**config.mk**
```make
export PLATFORM = ihp-sg13g2
export DESIGN_NAME = reset_request_arbiter
export DESIGN_NICKNAME = d
export VERILOG_FILES = /design/src/rtl/reset_request_arbiter.sv
export SDC_FILE = /design/constraint.sdc
export NUM_CORES = 1
export LEC_CHECK = 0
export BUFFER_PORTS_ARGS = -buffer_cell sg13g2_buf_2
export CAP_MARGIN = 10
export CELL_PAD_IN_SITES_DETAIL_PLACEMENT = 0
export CELL_PAD_IN_SITES_GLOBAL_PLACEMENT = 1
export CORE_UTILIZATION = 43
export DETAILED_ROUTE_END_ITERATION = 10
export PLACE_DENSITY = 0.86
export SLEW_MARGIN = 20
export SYNTH_ARGS = -nofsm -noshare
export SYNTH_HDL_FRONTEND = slang
export SYNTH_SLANG_ARGS = --single-unit
export TNS_END_PERCENT = 50
```
**constraint.sdc**
```tcl
create_clock -name clk -period 1.5 [get_ports clk]
set_input_delay 0.3 -clock clk [delete_from_list [all_inputs] [get_ports clk]]
set_output_delay 0.3 -clock clk [all_outputs]
set_load 0.05 [all_outputs]
```
**src/rtl/reset_request_arbiter.sv**
```systemverilog
// Fixed-priority reset request arbiter: hold-off glitch filter, bounded trigger pulse, init wait with timeout, cooldown.
// Optional per-source saturating reset counters are enabled by defining RSTARB_CAUSE_COUNT_EN.
module reset_request_arbiter #(
    parameter int REQUESTERS        = 4,
    parameter int HOLDOFFCYCLES     = 16,
    parameter int TRIGGERCYCLES     = 4,
    parameter int INITTIMEOUTCYCLES = 1048576,
    parameter int COOLDOWNCYCLES    = 1024,
    localparam int IDX_W            = (REQUESTERS > 1) ? $clog2(REQUESTERS) : 1
) (
    input  logic                  clk,
    input  logic                  async_rst_n,
    input  logic                  clk_en,
    input  logic [REQUESTERS-1:0] ReqIn,
    input  logic [REQUESTERS-1:0] ReqMask,
    input  logic                  InitIn,
    input  logic                  CauseClear,
    output logic                  sync_rst_Trigger,
    output logic                  Busy,
    output logic                  CauseValid,
    output logic [IDX_W-1:0]      CauseIndex,
    output logic                  TimeoutFlag
`ifdef RSTARB_CAUSE_COUNT_EN
    ,
    input  logic [IDX_W-1:0]      CountIndex,
    output logic [7:0]            CountOut
`endif
);

    localparam int MAX_HT  = (HOLDOFFCYCLES > TRIGGERCYCLES) ? HOLDOFFCYCLES : TRIGGERCYCLES;
    localparam int MAX_IC  = (INITTIMEOUTCYCLES > COOLDOWNCYCLES) ? INITTIMEOUTCYCLES : COOLDOWNCYCLES;
    localparam int MAX_ALL = (MAX_HT > MAX_IC) ? MAX_HT : MAX_IC;
    localparam int CNT_W   = $clog2(MAX_ALL + 1);
    localparam int EXT_N   = 2 ** IDX_W;

    localparam logic [CNT_W-1:0] HOLD_LAST = CNT_W'(HOLDOFFCYCLES - 1);
    localparam logic [CNT_W-1:0] TRIG_LAST = CNT_W'(TRIGGERCYCLES - 1);
    localparam logic [CNT_W-1:0] TO_LAST   = CNT_W'(INITTIMEOUTCYCLES - 1);
    localparam logic [CNT_W-1:0] COOL_LAST = CNT_W'(COOLDOWNCYCLES - 1);

    typedef enum logic [2:0] {
        IDLE,
        ARM,
        TRIGGER,
        WAIT_INIT,
        COOLDOWN
    } state_t;

    state_t                  state_q, state_d;
    logic [CNT_W-1:0]        cnt_q, cnt_d;
    logic [IDX_W-1:0]        pend_idx_q, pend_idx_d;
    logic [IDX_W-1:0]        cause_idx_q, cause_idx_d;
    logic                    cause_valid_q, cause_valid_d;
    logic                    timeout_q, timeout_d;

    logic [REQUESTERS-1:0]   active;
    logic [EXT_N-1:0]        active_ext;
    logic [IDX_W-1:0]        winner;
    logic                    enter_trigger;
    logic                    set_timeout;
    logic                    clear_now;

    assign active    = ReqIn & ~ReqMask;
    assign clear_now = clk_en & CauseClear;

    // Zero-extended copy so the pending index can address it for any REQUESTERS value.
    always_comb begin
        active_ext                   = '0;
        active_ext[REQUESTERS-1:0]   = active;
    end

    always_comb begin
        winner = '0;
        for (int i = REQUESTERS - 1; i >= 0; i--) begin
            if (active[i]) begin
                winner = IDX_W'(i);
            end
        end
    end

    always_comb begin
        state_d       = state_q;
        cnt_d         = cnt_q;
        pend_idx_d    = pend_idx_q;
        enter_trigger = 1'b0;
        set_timeout   = 1'b0;
        if (clk_en) begin
            case (state_q)
                IDLE: begin
                    if (|active) begin
                        state_d    = ARM;
                        pend_idx_d = winner;
                    end
                end
                ARM: begin
                    if (!active_ext[pend_idx_q]) begin
                        state_d = IDLE;
                    end else if (cnt_q == HOLD_LAST) begin
                        state_d       = TRIGGER;
                        enter_trigger = 1'b1;
                    end
                end
                TRIGGER: begin
                    if (cnt_q == TRIG_LAST) begin
                        state_d = WAIT_INIT;
                    end
                end
                WAIT_INIT: begin
                    if (InitIn) begin
                        state_d = COOLDOWN;
                    end else if (cnt_q == TO_LAST) begin
                        state_d     = COOLDOWN;
                        set_timeout = 1'b1;
                    end
                end
                COOLDOWN: begin
                    if (cnt_q == COOL_LAST) begin
                        state_d = IDLE;
                    end
                end
                default: state_d = IDLE;
            endcase
            // The shared window counter restarts on every state entry and never runs in IDLE.
            if ((state_d != state_q) || (state_q == IDLE)) begin
                cnt_d = '0;
            end else begin
                cnt_d = cnt_q + CNT_W'(1);
            end
        end
    end

    // A flag being set on the same cycle as a software clear takes precedence.
    always_comb begin
        cause_valid_d = cause_valid_q;
        timeout_d     = timeout_q;
        cause_idx_d   = cause_idx_q;
        if (clear_now) begin
            cause_valid_d = 1'b0;
            timeout_d     = 1'b0;
        end
        if (enter_trigger) begin
            cause_valid_d = 1'b1;
            cause_idx_d   = pend_idx_q;
        end
        if (set_timeout) begin
            timeout_d = 1'b1;
        end
    end

    always_ff @(posedge clk or negedge async_rst_n) begin
        if (!async_rst_n) begin
            state_q       <= IDLE;
            cnt_q         <= '0;
            pend_idx_q    <= '0;
            cause_idx_q   <= '0;
            cause_valid_q <= 1'b0;
            timeout_q     <= 1'b0;
        end else begin
            state_q       <= state_d;
            cnt_q         <= cnt_d;
            pend_idx_q    <= pend_idx_d;
            cause_idx_q   <= cause_idx_d;
            cause_valid_q <= cause_valid_d;
            timeout_q     <= timeout_d;
        end
    end

    assign sync_rst_Trigger = (state_q == TRIGGER);
    assign Busy             = (state_q != IDLE);
    assign CauseValid       = cause_valid_q;
    assign CauseIndex       = cause_idx_q;
    assign TimeoutFlag      = timeout_q;

`ifdef RSTARB_CAUSE_COUNT_EN
    logic [7:0] cause_cnt_q [REQUESTERS];
    logic [7:0] cause_cnt_d [REQUESTERS];

    // An increment on the same cycle as a clear is applied to the pre-clear value.
    always_comb begin
        for (int i = 0; i < REQUESTERS; i++) begin
            cause_cnt_d[i] = cause_cnt_q[i];
            if (clear_now) begin
                cause_cnt_d[i] = 8'd0;
            end
            if (enter_trigger && (pend_idx_q == IDX_W'(i))) begin
                cause_cnt_d[i] = (cause_cnt_q[i] == 8'hFF) ? 8'hFF : (cause_cnt_q[i] + 8'd1);
            end
        end
    end

    always_ff @(posedge clk or negedge async_rst_n) begin
        if (!async_rst_n) begin
            for (int i = 0; i < REQUESTERS; i++) begin
                cause_cnt_q[i] <= 8'd0;
            end
        end else begin
            for (int i = 0; i < REQUESTERS; i++) begin
                cause_cnt_q[i] <= cause_cnt_d[i];
            end
        end
    end

    always_comb begin
        CountOut = 8'd0;
        for (int i = 0; i < REQUESTERS; i++) begin
            if (CountIndex == IDX_W'(i)) begin
                CountOut = cause_cnt_q[i];
            end
        end
    end
`endif

endmodule
```
==> results of run 1 <==
## cell type report
cell class / instances / area share
Multi-Input combinational cell: 176 / 0.442
Sequential cell: 30 / 0.347
Timing Repair Buffer: 83 / 0.167
Clock buffer: 9 / 0.0308
Inverter: 8 / 0.0103
Clock inverter: 2 / 0.00256
## final timing paths
path,startpoint,to,slack (ns),cells past startpoint
setup / recovery,cnt_q[14],cnt_q[0],0.01,9
max in group asynchronous,async_rst_n,pend_idx_q[0],0.90,2
min in group asynchronous,async_rst_n,cnt_q[19],0.33,1
setup reg to reg,cnt_q[14],cnt_q[0],0.01,9
hold / removal,CauseValid,CauseValid,0.28,2
hold reg to reg,CauseValid,CauseValid,0.28,2
## synthesized netlist by cell type
library cell  count
a21oi_2           1
or4_1             2
buf_1             5
nor2_1           14
nand4_1           8
or3_1            13
nor2b_1          14
mux4_1            1
buf_8             2
buf_2             2
inv_1             8
and3_1            1
nor3_1            7
nand2b_1          5
mux2_1            3
a221oi_1          1
nor2_2            1
nand3b_1          7
xnor2_1           5
buf_4             1
or2_1             1
a22oi_1           3
and2_1            6
nor4_1           23
or3_2             1
o21ai_1          10
a21oi_1          17
nand2_1          20
dfrbpq_1         30
xor2_1            4
nand3_1           8
## routing by layer
metal | up-vias | global-route usage
Metal5 | - | 0
Metal4 | 0 | 0
Metal3 | 35 | 0.0931
Metal2 | 838 | 0.159
Metal1 | 1005 | -
## stage by stage
stage	setup WS, ns	hold slack (ns)
2_1_floorplan	0.0701	0.271
3_3_place_gp	-0.0261	0.273
3_5_place_dp	-0.0650	0.280
4_1_cts	0.0147	0.291
5_1_grt	-0.0747	0.308
6_report	0.0128	0.284
## sequential cells by signal, summed over array words and instances, names as in the netlist
signal and flops:
CauseIndex 2, CauseValid 1, TimeoutFlag 1, cnt_q 21
pend_idx_q 2, state_q 3
## timing repair
item,in CTS,in global routing
pin swaps,3,9
setup buffers,1,6
resized for setup,3,14
setup endpoints to repair,20,21
## power by group
| part | switching [mW] | total (mW) | internal (mW) |
|---|---|---|---|
| clock | 0.184 | 0.407 | 0.223 |
| sequential | 0.0587 | 1.25 | 1.19 |
| combinational | 0.359 | 0.644 | 0.285 |
| total | 0.602 | 2.30 | 1.70 |
## worst min-delay path: stages, from the launching register on
cell,delay [ns]
dfrbpq_1,0.17
nand2_1,0.03
nand2_1,0.04
## cell families (layout without fill, tap and decap cells)
| group | after synthesis | after routing | synth area share |
|---|---|---|---|
| simple gates | 131 | 131 | 0.372 |
| compound gates | 32 | 32 | 0.0892 |
| flops | 30 | 30 | 0.428 |
| buf+inv | 18 | 102 | 0.0465 |
| xor+xnor | 9 | 9 | 0.0380 |
| mux | 4 | 4 | 0.0269 |
## cell usage in the layout, fill, tap and decap left out, types with 2 or more instances in the layout
cell and instances:
a22oi_1 3, buf_8 3, dfrbpq_1 27, buf_4 11, inv_1 10, mux2_1 3
dfrbpq_2 3, o21ai_1 10, and2_1 6, nand4_1 8, nand2b_1 5, nor4_1 20
buf_1 55, nor4_2 3, xnor2_1 5, nand3b_1 7, a21oi_2 8, buf_2 23
nor2b_1 14, or4_1 2, nor3_1 7, xor2_1 4, or3_1 13, nand3_1 8
a21oi_1 10, nor2_1 14, nand2_1 20
==> metrics.md, run 1 <==
| Metric | Value |
|---|---|
| Kind of end point of the critical path | `flip-flop` |
| Metal2 WL | `3590 µm` |
| Power Total | `2.30 mW` |
| DR WL Metal3 | `2870 µm` |
| Synth area leader | `dfrbpq_1` |
| Hold buffer count at CTS | `0` |
| Clock latency on the worst-skew pair | `0.22 ns` |
| Die H | `124 µm` |
| GR Overflow Total | `0` |
| Placed Instance Area | `0.00396 mm²` |
| Power per cell area | `541 mW/mm²` |
| Total Wirelength | `6580 µm` |
| CP arrival | `1.59 ns` |
| Clk sinks | `30` |
| Core Area | `0.00772 mm²` |
| Largest net degree at the start of global routing | `9` |
| Htree depth | `3` |
| Reg clk slew, reported paths | `0.04 ns` |
| Drt via density | `6.10` |
| Area of the multi-input gates | `0.00188 mm²` |
| DIE WIDTH | `124 µm` |
| Mean Syn Cell Area | `15.3 µm²` |
| Ports | `19` |
| Share of layout cells above drive strength 1 | `0.172` |
| Finished Cell Area | `0.00425 mm²` |
| Area Growth Syn to Fin | `23.5%` |
| Layout fillers | `458` |
| Placer Congestion | `0.458` |
| Tcrit/Tclk final | `0.991` |
| Leakage | `232 nW` |
| Least-Margin Pin Slew | `0.217 ns` |
| Slowest CP cell | `dfrbpq_2` |
| Tmin final | `1.49 ns` |
| Crit-path max FO | `8` |
| Cell family with the largest share of critical-path delay | `simple AND/OR/NAND/NOR gates` |
| Max Root-Sink Buffers | `2` |
| Total nets after synthesis | `237` |
| Initial antenna violation count | `0` |
| Worst-path cell chain | `buf_1, nor4_2, nand3_1, or3_1, a221oi_1, buf_4, or3_2, buf_2, o21ai_1` |
| Pre-antenna DRT Iters | `4` |
| Synth unique cells | `31` |
| CP Class | `flip-flop to flip-flop` |
| Metal4 wire len | `124 µm` |
| Rel. slew slack | `0.913` |
| CTS root buffer | `buf_4` |
| Starting DRT DRC Count | `115` |
| DR top layer | `Metal4` |
| Row count | `23` |
| Port bufs | `18` |
| Vias | `1878` |
| DRC Markers | `0` |
| GRT Total Usage | `0.0608` |
| Vias in the first global route | `1884` |
| Initial Utilization | `0.445` |
| TritonCTS Buffers | `9` |
| Tap cells | `0` |
| Detailed placer's ending HPWL | `5050 µm` |
| Max-fanout violation count | `0` |
| Worst path max stage delay | `0.19 ns` |
| Clk_skew | `0.00431 ns` |
| Die area | `0.0155 mm²` |
| Final core occ | `0.550` |
| RSZ-0062 raised after global routing | `yes` |
| DRT antenna net count | `0` |
| Setup TNS | `0 ns` |
| Post-route insts no fill | `308` |
| Net count, final | `321` |
| Global-route wire length before repair | `10600 µm` |
| CP Data Required Time | `1.60 ns` |
| Crit start category | `flip-flop` |
| Mapped Cells | `224` |
| Flops & latches, synth | `30` |
| Final setup violation count | `0` |
| Ranking of synthesized cells by area | `dfrbpq_1 (43%), nor4_1 (7.3%), or3_1 (4.8%)` |
| FMAX | `0.672 GHz` |
| Ys Warns | `1` |
| Register area | `0.00148 mm²` |
| Worst hold path type | `flip-flop to flip-flop` |
| CTS tree | `done` |
| Final Max Tran Viols | `0` |
| Post-Synthesis Cell Area | `0.00344 mm²` |
| Diodes inserted | `0` |
| Average wire per standard cell | `21.4 µm` |
| Post-synth top area share | `0.428` |
| MaxCap Viol Count | `0` |
| Sequential area share after synthesis | `0.428` |
| Status | `completed` |
| Placed insts | `290` |
| CP bufs+invs | `3` |
| Worst vdd ir | `5.00 mV` |
| Fin. Hold Viols | `0` |
(Power assumes the default switching activity.)
==> run 2: changes to the inputs <==
PLACE_DENSITY = not set   (was 0.86)
PLACE_DENSITY_LB_ADDON = 0.05   (was not set)
==> run 2 against run 1 <==
The flow now finishes with violations (negative setup slack); maximum frequency shrank 1.8%; clock-buffer cell count is the same; global-route usage grew 0.37 points; critical path type unchanged; largest power group unchanged.
==> metrics.md, run 2 (synthesis results as in run 1) <==
| Metric | Value |
|---|---|
| Commonest non-fill, non-tap cell in the layout | `buf_1 (unchanged)` |
| Pre-antenna DRT Iters | `4 (unchanged)` |
| CTS root buffer | `buf_4 (unchanged)` |
| DR WL Metal3 | `3050 µm (was 2870 µm)` |
| Detailed placer's ending HPWL | `5370 µm (was 5050 µm)` |
| Worst-path cell chain | `nand4_1, nor4_2, nand3b_1, a221oi_1, buf_2, buf_2, nor4_1, or3_1 (was buf_1, nor4_2, nand3_1, or3_1, a221oi_1, buf_4, or3_2, buf_2, o21ai_1)` |
| Global-route wire length before repair | `11300 µm (was 10600 µm)` |
| FMAX | `0.660 GHz (was 0.672 GHz)` |
| Net count, final | `323 (was 321)` |
| Leakage | `234 nW (was 232 nW)` |
| Cells on worst reg2reg path | `8 (was 9)` |
| Max-fanout violation count | `0 (unchanged)` |
| Status | `finished with violations (was completed)` |
| Metal4 wire len | `199 µm (was 124 µm)` |
| Share of layout cells above drive strength 1 | `0.200 (was 0.172)` |
| Post-route setup slack | `-0.0142 ns (was 0.0128 ns)` |
| Final Max Tran Viols | `0 (unchanged)` |
| GRT Total Usage | `0.0646 (was 0.0608)` |
| Drt via density | `6.18 (was 6.10)` |
| Hold path depth | `2 (unchanged)` |
| Worst vdd ir | `4.79 mV (was 5.00 mV)` |
| TritonCTS Buffers | `9 (unchanged)` |
| Placement Setup Slack | `-0.0549 ns (was -0.0650 ns)` |
| RSZ-0062 raised after global routing | `yes (unchanged)` |
| Worst path max stage delay | `0.21 ns (was 0.19 ns)` |
| Hold buffer count at CTS | `0 (unchanged)` |
| Diodes inserted | `0 (unchanged)` |
| Crit start category | `flip-flop (unchanged)` |
| Max Root-Sink Buffers | `2 (unchanged)` |
| Tap cells | `0 (unchanged)` |
| Sequential share of power | `0.537 (was 0.543)` |
| Setup TNS | `-0.0616 ns (was 0 ns)` |
| Crit-path max FO | `5 (was 8)` |
| Kind of end point of the critical path | `flip-flop (unchanged)` |
| Average wire per standard cell | `23.2 µm (was 21.4 µm)` |
| Switching share of total power | `0.264 (was 0.262)` |
| Largest Register | `cnt_q (unchanged)` |
| Reg clk slew, reported paths | `0.04 ns (about the same)` |
| Slowest CP cell | `a221oi_1 (was dfrbpq_2)` |
| Tcrit/Tclk final | `1.01 (was 0.991)` |
| Least-Margin Pin Slew | `0.245 ns (was 0.217 ns)` |
| Rel. slew slack | `0.902 (was 0.913)` |
| Largest net degree at the start of global routing | `9 (unchanged)` |
| Die H | `124 µm (unchanged)` |
| DIE WIDTH | `124 µm (unchanged)` |
| Vias | `1915 (was 1878)` |
| Clk_skew | `0.00620 ns (was 0.00431 ns)` |
| Ports | `19 (unchanged)` |
| Clk sinks | `30 (unchanged)` |
| Fin. Hold Viols | `0 (unchanged)` |
| CTS tree | `done (unchanged)` |
| Cell mode on critical path | `buf_2` |
| Commonest cells after routing, fill and taps aside | `buf_1 (52), buf_2 (28), dfrbpq_1 (22), nand2_1 (20), a21oi_1 (17) (was buf_1 (55), dfrbpq_1 (27), buf_2 (23), nor4_1 (20), nand2_1 (20))` |
| Reg2reg setup slack | `-0.01 ns (was 0.01 ns)` |
| Final core occ | `0.556 (was 0.550)` |
| DRC Markers | `0 (unchanged)` |
| Max reg flops | `21 (unchanged)` |
| Port bufs | `18 (unchanged)` |
| Area Growth Syn to Fin | `25.0% (was 23.5%)` |
| Placer Congestion | `0.489 (was 0.458)` |
| Failing checks | `negative setup slack` |
| Row count | `23 (unchanged)` |
| CP Class | `flip-flop to flip-flop (unchanged)` |
| R2R Path Start | `cnt_q[14] (unchanged)` |
| Die area | `0.0155 mm² (unchanged)` |
| Hold EP | `TimeoutFlag (was CauseValid)` |
| GR Overflow Total | `0 (unchanged)` |
| Power per cell area | `545 mW/mm² (was 541 mW/mm²)` |
| FF-to-FF End | `cnt_q[4] (was cnt_q[0])` |
| Vias in the first global route | `1915 (was 1884)` |
| Clock share of power | `0.180 (was 0.177)` |
| Htree depth | `3 (unchanged)` |
| Gate power share | `0.283 (was 0.280)` |
| Clock latency on the worst-skew pair | `0.22 ns (about the same)` |
| DRT antenna net count | `0 (unchanged)` |
| Final setup violation count | `11 (was 0)` |
| Total Wirelength | `7180 µm (was 6580 µm)` |
| Worst hold slack | `0.297 ns (was 0.284 ns)` |
| Worst Hold Launch | `TimeoutFlag (was CauseValid)` |
| Core Area | `0.00772 mm² (unchanged)` |
| Placed Instance Area | `0.00394 mm² (was 0.00396 mm²)` |
| Worst hold path type | `flip-flop to flip-flop (unchanged)` |
| Tmin final | `1.51 ns (was 1.49 ns)` |
| Starting DRT DRC Count | `118 (was 115)` |
| Largest registers | `cnt_q (21), state_q (3) (unchanged)` |
| CP arrival | `1.62 ns (was 1.59 ns)` |
| MaxCap Viol Count | `0 (unchanged)` |
| P_int | `1.72 mW (was 1.70 mW)` |
| Switching power total | `0.618 mW (was 0.602 mW)` |
| Metal2 WL | `3940 µm (was 3590 µm)` |
| Initial Utilization | `0.445 (unchanged)` |
| Finished Cell Area | `0.00429 mm² (was 0.00425 mm²)` |
| Initial antenna violation count | `0 (unchanged)` |
| CP Data Required Time | `1.60 ns (about the same)` |
-- run 2: changes by cell type in the layout (fill, tap and decap cells not counted), moves of 3 or more --
cell,previous run,this run
buf_1,55,52
dfrbpq_1,27,22
nor4_1,20,16
a21oi_1,10,17
nor4_2,3,7
buf_2,23,28
a21oi_2,8,1
dfrbpq_2,3,8
-- run 2: area by class of cell --
type                            instances  area [µm²]
Fill cell                             441        3430
Multi-Input combinational cell        176        1890
Sequential cell                        30        1480
Timing Repair Buffer                   85         731
Clock buffer                            9         131
Inverter                                8        43.5
Clock inverter                          2        10.9
-- run 2: what timing repair did --
| action | in CTS | in global routing |
|---|---|---|
| setup buffers | 1 | 12 |
| endpoints found under the setup margin | 20 | 20 |
| gates resized for setup | 4 | 17 |
| pin swaps | 1 | 12 |
-- run 2: per-layer routing --
metal   global-route usage  vias up  part of all wire
Metal1                   -     1007                 -
Metal5                   0        -                 0
Metal2               0.167      873              0.55
Metal4            0.000610        0             0.028
Metal3              0.0993       35              0.42
-- run 2: power by group through the flow --
stage	Clock, mW	Sequential, mW	Combinational [mW]
floorplan	0	1.25	0.410
global placement	0	1.26	0.589
detailed placement	0	1.26	0.594
CTS	0.428	1.25	0.598
global route	0.468	1.26	0.713
finish	0.421	1.26	0.662
-- run 2: per-stage QoR --
step	cells	total power, mW
6_report	310	2.34
5_1_grt	310	2.45
4_1_cts	299	2.28
3_5_place_dp	287	1.86
3_3_place_gp	287	1.85
2_1_floorplan	224	1.66
-- run 2: worst max path at each step --
stage / start / endpoint / cells after the start
2_1_floorplan: cnt_q[1] / cnt_q[3] / 8
5_1_grt: cnt_q[17] / cnt_q[14] / 8
4_1_cts: cnt_q[18] / cnt_q[14] / 8
3_5_place_dp: ReqIn[0] / cnt_q[5] / 9
3_3_place_gp: ReqIn[1] / cnt_q[0] / 9
6_report: cnt_q[14] / cnt_q[4] / 8
-- run 2: critical path, delay by kind of cell (launching register included) --
kind / cells / cell delay [ns]
buf+inv: 2 / 0.27
simple gates: 5 / 0.71
flops: 1 / 0.20
compound gates: 1 / 0.21
==> run 3: changes to the inputs <==
SETUP_SLACK_MARGIN = 0.3   (was not set)
==> run 3 against run 2 <==
The run now ends clean; first-iteration DRC count up 13%; highest routed layer unchanged; largest cell class unchanged; sequential power hardly changed; sequential share of layout area down 0.83 points; non-clock buffer count is 3 lower; clock-buffer cell count increased by 5; core utilization increased by 1.6 points; register-to-register slack gained 0.07 ns.
==> metrics.md, run 3 (synthesis results as in run 1) <==
| Metric | Value |
|---|---|
| Starting DRT DRC Count | `133 (was 118)` |
| CTS root buffer | `buf_4 (unchanged)` |
| FMAX | `0.695 GHz (was 0.660 GHz)` |
| Final setup violation count | `0 (was 11)` |
| Kind of end point of the critical path | `flip-flop (unchanged)` |
| Crit start category | `flip-flop (unchanged)` |
| Largest net degree at the start of global routing | `9 (unchanged)` |
| Max reg flops | `21 (unchanged)` |
| Share of layout cells above drive strength 1 | `0.260 (was 0.200)` |
| Status | `completed (was finished with violations)` |
| TritonCTS Buffers | `9 (unchanged)` |
| Clock share of power | `0.193 (was 0.180)` |
| DRC Markers | `0 (unchanged)` |
| Core Area | `0.00772 mm² (unchanged)` |
| Power Total | `2.46 mW (was 2.34 mW)` |
| Vias in the first global route | `1950 (was 1915)` |
| Detailed placer's ending HPWL | `5480 µm (was 5370 µm)` |
| GR Overflow Total | `0 (unchanged)` |
| Worst vdd ir | `7.25 mV (was 4.79 mV)` |
| Leakage | `225 nW (was 234 nW)` |
| DR WL Metal3 | `3000 µm (was 3050 µm)` |
| Fin. Hold Viols | `0 (unchanged)` |
| Commonest non-fill, non-tap cell in the layout | `buf_1 (unchanged)` |
| Slowest CP cell | `dfrbpq_2 (was a221oi_1)` |
| P_int | `1.80 mW (was 1.72 mW)` |
| Average wire per standard cell | `23.3 µm (was 23.2 µm)` |
| Final Max Tran Viols | `0 (unchanged)` |
| Clock latency on the worst-skew pair | `0.22 ns (about the same)` |
| Cell family with the largest share of critical-path delay | `simple AND/OR/NAND/NOR gates (unchanged)` |
| CP bufs+invs | `2 (unchanged)` |
| Worst path max stage delay | `0.20 ns (was 0.21 ns)` |
| Clk_skew | `0.00876 ns (was 0.00620 ns)` |
| Row count | `23 (unchanged)` |
| Max-fanout violation count | `0 (unchanged)` |
| Max Root-Sink Buffers | `2 (unchanged)` |
| Initial antenna violation count | `0 (unchanged)` |
| Metal2 WL | `3940 µm (about the same)` |
| Worst-path cell chain | `nand4_1, nor4_2, nand3b_1, a221oi_1, buf_2, or3_2, buf_8, a21oi_1 (was nand4_1, nor4_2, nand3b_1, a221oi_1, buf_2, buf_2, nor4_1, or3_1)` |
| Tcrit/Tclk final | `0.960 (was 1.01)` |
| Rel. slew slack | `0.900 (was 0.902)` |
| Switching share of total power | `0.268 (was 0.264)` |
| Global-route wire length before repair | `11900 µm (was 11300 µm)` |
| Htree depth | `3 (unchanged)` |
| Sequential share of power | `0.512 (was 0.537)` |
| Drt via density | `6.25 (was 6.18)` |
| Final core occ | `0.573 (was 0.556)` |
| Reg clk slew, reported paths | `0.04 ns (about the same)` |
| Layout fillers | `443 (was 441)` |
| Placer Congestion | `0.491 (was 0.489)` |
| CP Class | `flip-flop to flip-flop (unchanged)` |
| Pre-antenna DRT Iters | `4 (unchanged)` |
| Crit-path max FO | `8 (was 5)` |
| Least-Margin Pin Slew | `0.251 ns (was 0.245 ns)` |
| Tap cells | `0 (unchanged)` |
| Net count, final | `320 (was 323)` |
| Metal4 wire len | `316 µm (was 199 µm)` |
| Gate power share | `0.295 (was 0.283)` |
| Worst hold path type | `primary input to async pin (was flip-flop to flip-flop)` |
| CP Data Required Time | `1.60 ns (about the same)` |
| Initial Utilization | `0.445 (unchanged)` |
| Clk sinks | `30 (unchanged)` |
| CP arrival | `1.53 ns (was 1.62 ns)` |
| Largest Register | `cnt_q (unchanged)` |
| Total Wirelength | `7260 µm (was 7180 µm)` |
| Vias | `1949 (was 1915)` |
| GRT Total Usage | `0.0680 (was 0.0646)` |
| Switching power total | `0.660 mW (was 0.618 mW)` |
| Die H | `124 µm (unchanged)` |
| Area Growth Syn to Fin | `28.7% (was 25.0%)` |
| Largest registers | `cnt_q (21), state_q (3) (unchanged)` |
| DRT antenna net count | `0 (unchanged)` |
| CTS tree | `done (unchanged)` |
| DIE WIDTH | `124 µm (unchanged)` |
| Die area | `0.0155 mm² (unchanged)` |
| Power per cell area | `556 mW/mm² (was 545 mW/mm²)` |
| Commonest cells after routing, fill and taps aside | `buf_1 (49), buf_2 (30), nand2_1 (19), dfrbpq_1 (18), nor4_1 (14) (was buf_1 (52), buf_2 (28), dfrbpq_1 (22), nand2_1 (20), a21oi_1 (17))` |
| Diodes inserted | `0 (unchanged)` |
| RSZ-0062 raised after global routing | `yes (unchanged)` |
| Ports | `19 (unchanged)` |
| Tmin final | `1.44 ns (was 1.51 ns)` |
| Port bufs | `18 (unchanged)` |
| MaxCap Viol Count | `0 (unchanged)` |
run 3: cell types whose count changed in the layout (fill, tap and decap cells not counted), moves of 2 or more:
| cell | change |
|---|---|
| buf_8 | +2 |
| buf_2 | +2 |
| nor4_1 | -2 |
| buf_1 | -3 |
| a21oi_1 | -5 |
| a21oi_2 | +5 |
| dfrbpq_2 | +4 |
| dfrbpq_1 | -4 |
| nor4_2 | +2 |
run 3: worst reg2reg max path, stage by stage, from the launching register on:
cell and delay, ns:
dfrbpq_2 0.20, nand4_1 0.16, nor4_2 0.19, nand3b_1 0.16
a221oi_1 0.16, buf_2 0.15, or3_2 0.14, buf_8 0.10
a21oi_1 0.06
run 3: cell type report:
type | instances | area (µm²) | area share
timing repair buffer | 82 | 753 | 0.170
sequential | 30 | 1490 | 0.337
clock inverter | 2 | 10.9 | 0.00246
multi-input combinational | 176 | 1960 | 0.442
inverter | 8 | 43.5 | 0.00985
clock buffer | 14 | 167 | 0.0378
run 3: worst paths after layout:
kind                               endpoint  cells after the start  slack (ns)         from
worst max register to register    cnt_q[14]                      8        0.06    cnt_q[15]
min in group clk                TimeoutFlag                      2        0.30  TimeoutFlag
worst min-delay path             state_q[0]                      1        0.30  async_rst_n
max in group asynchronous         cnt_q[13]                      3        0.81  async_rst_n
worst min register to register  TimeoutFlag                      2        0.30  TimeoutFlag
worst max-delay path              cnt_q[14]                      8        0.06    cnt_q[15]
run 3: timing repair:
item,in CTS,in global routing
resized for setup,18,17
pin swaps,17,12
setup buffers,14,2
endpoints found under the hold margin,0,0
endpoints found under the setup margin,28,29
hold buffers,0,0
run 3: metrics by stage:
step                      worst slack, ns  instance area, µm²  instances  hold WS (ns)  setup TNS (ns)
after detailed placement          -0.0406                3930        280         0.286          -0.220
after global placement            0.00809                3930        280         0.276               0
after CTS                          0.0303                4340        310         0.298               0
after global routing              -0.0613                4420        312         0.284          -0.868
after floorplan                     0.100                3490        224         0.271               0
final                              0.0604                4420        312         0.298               0
run 3: power by group through the flow:
stage	clock, mW	combinational (mW)	sequential, mW
2_1_floorplan	0	0.423	1.25
3_3_place_gp	0	0.557	1.27
3_5_place_dp	0	0.571	1.27
4_1_cts	0.488	0.687	1.25
5_1_grt	0.538	0.780	1.27
6_report	0.475	0.725	1.26
run 3: layer usage:
layer / track usage / share of wire
Metal5: 0 / 0
Metal4: 0.00213 / 0.044
Metal3: 0.102 / 0.41
Metal2: 0.177 / 0.54
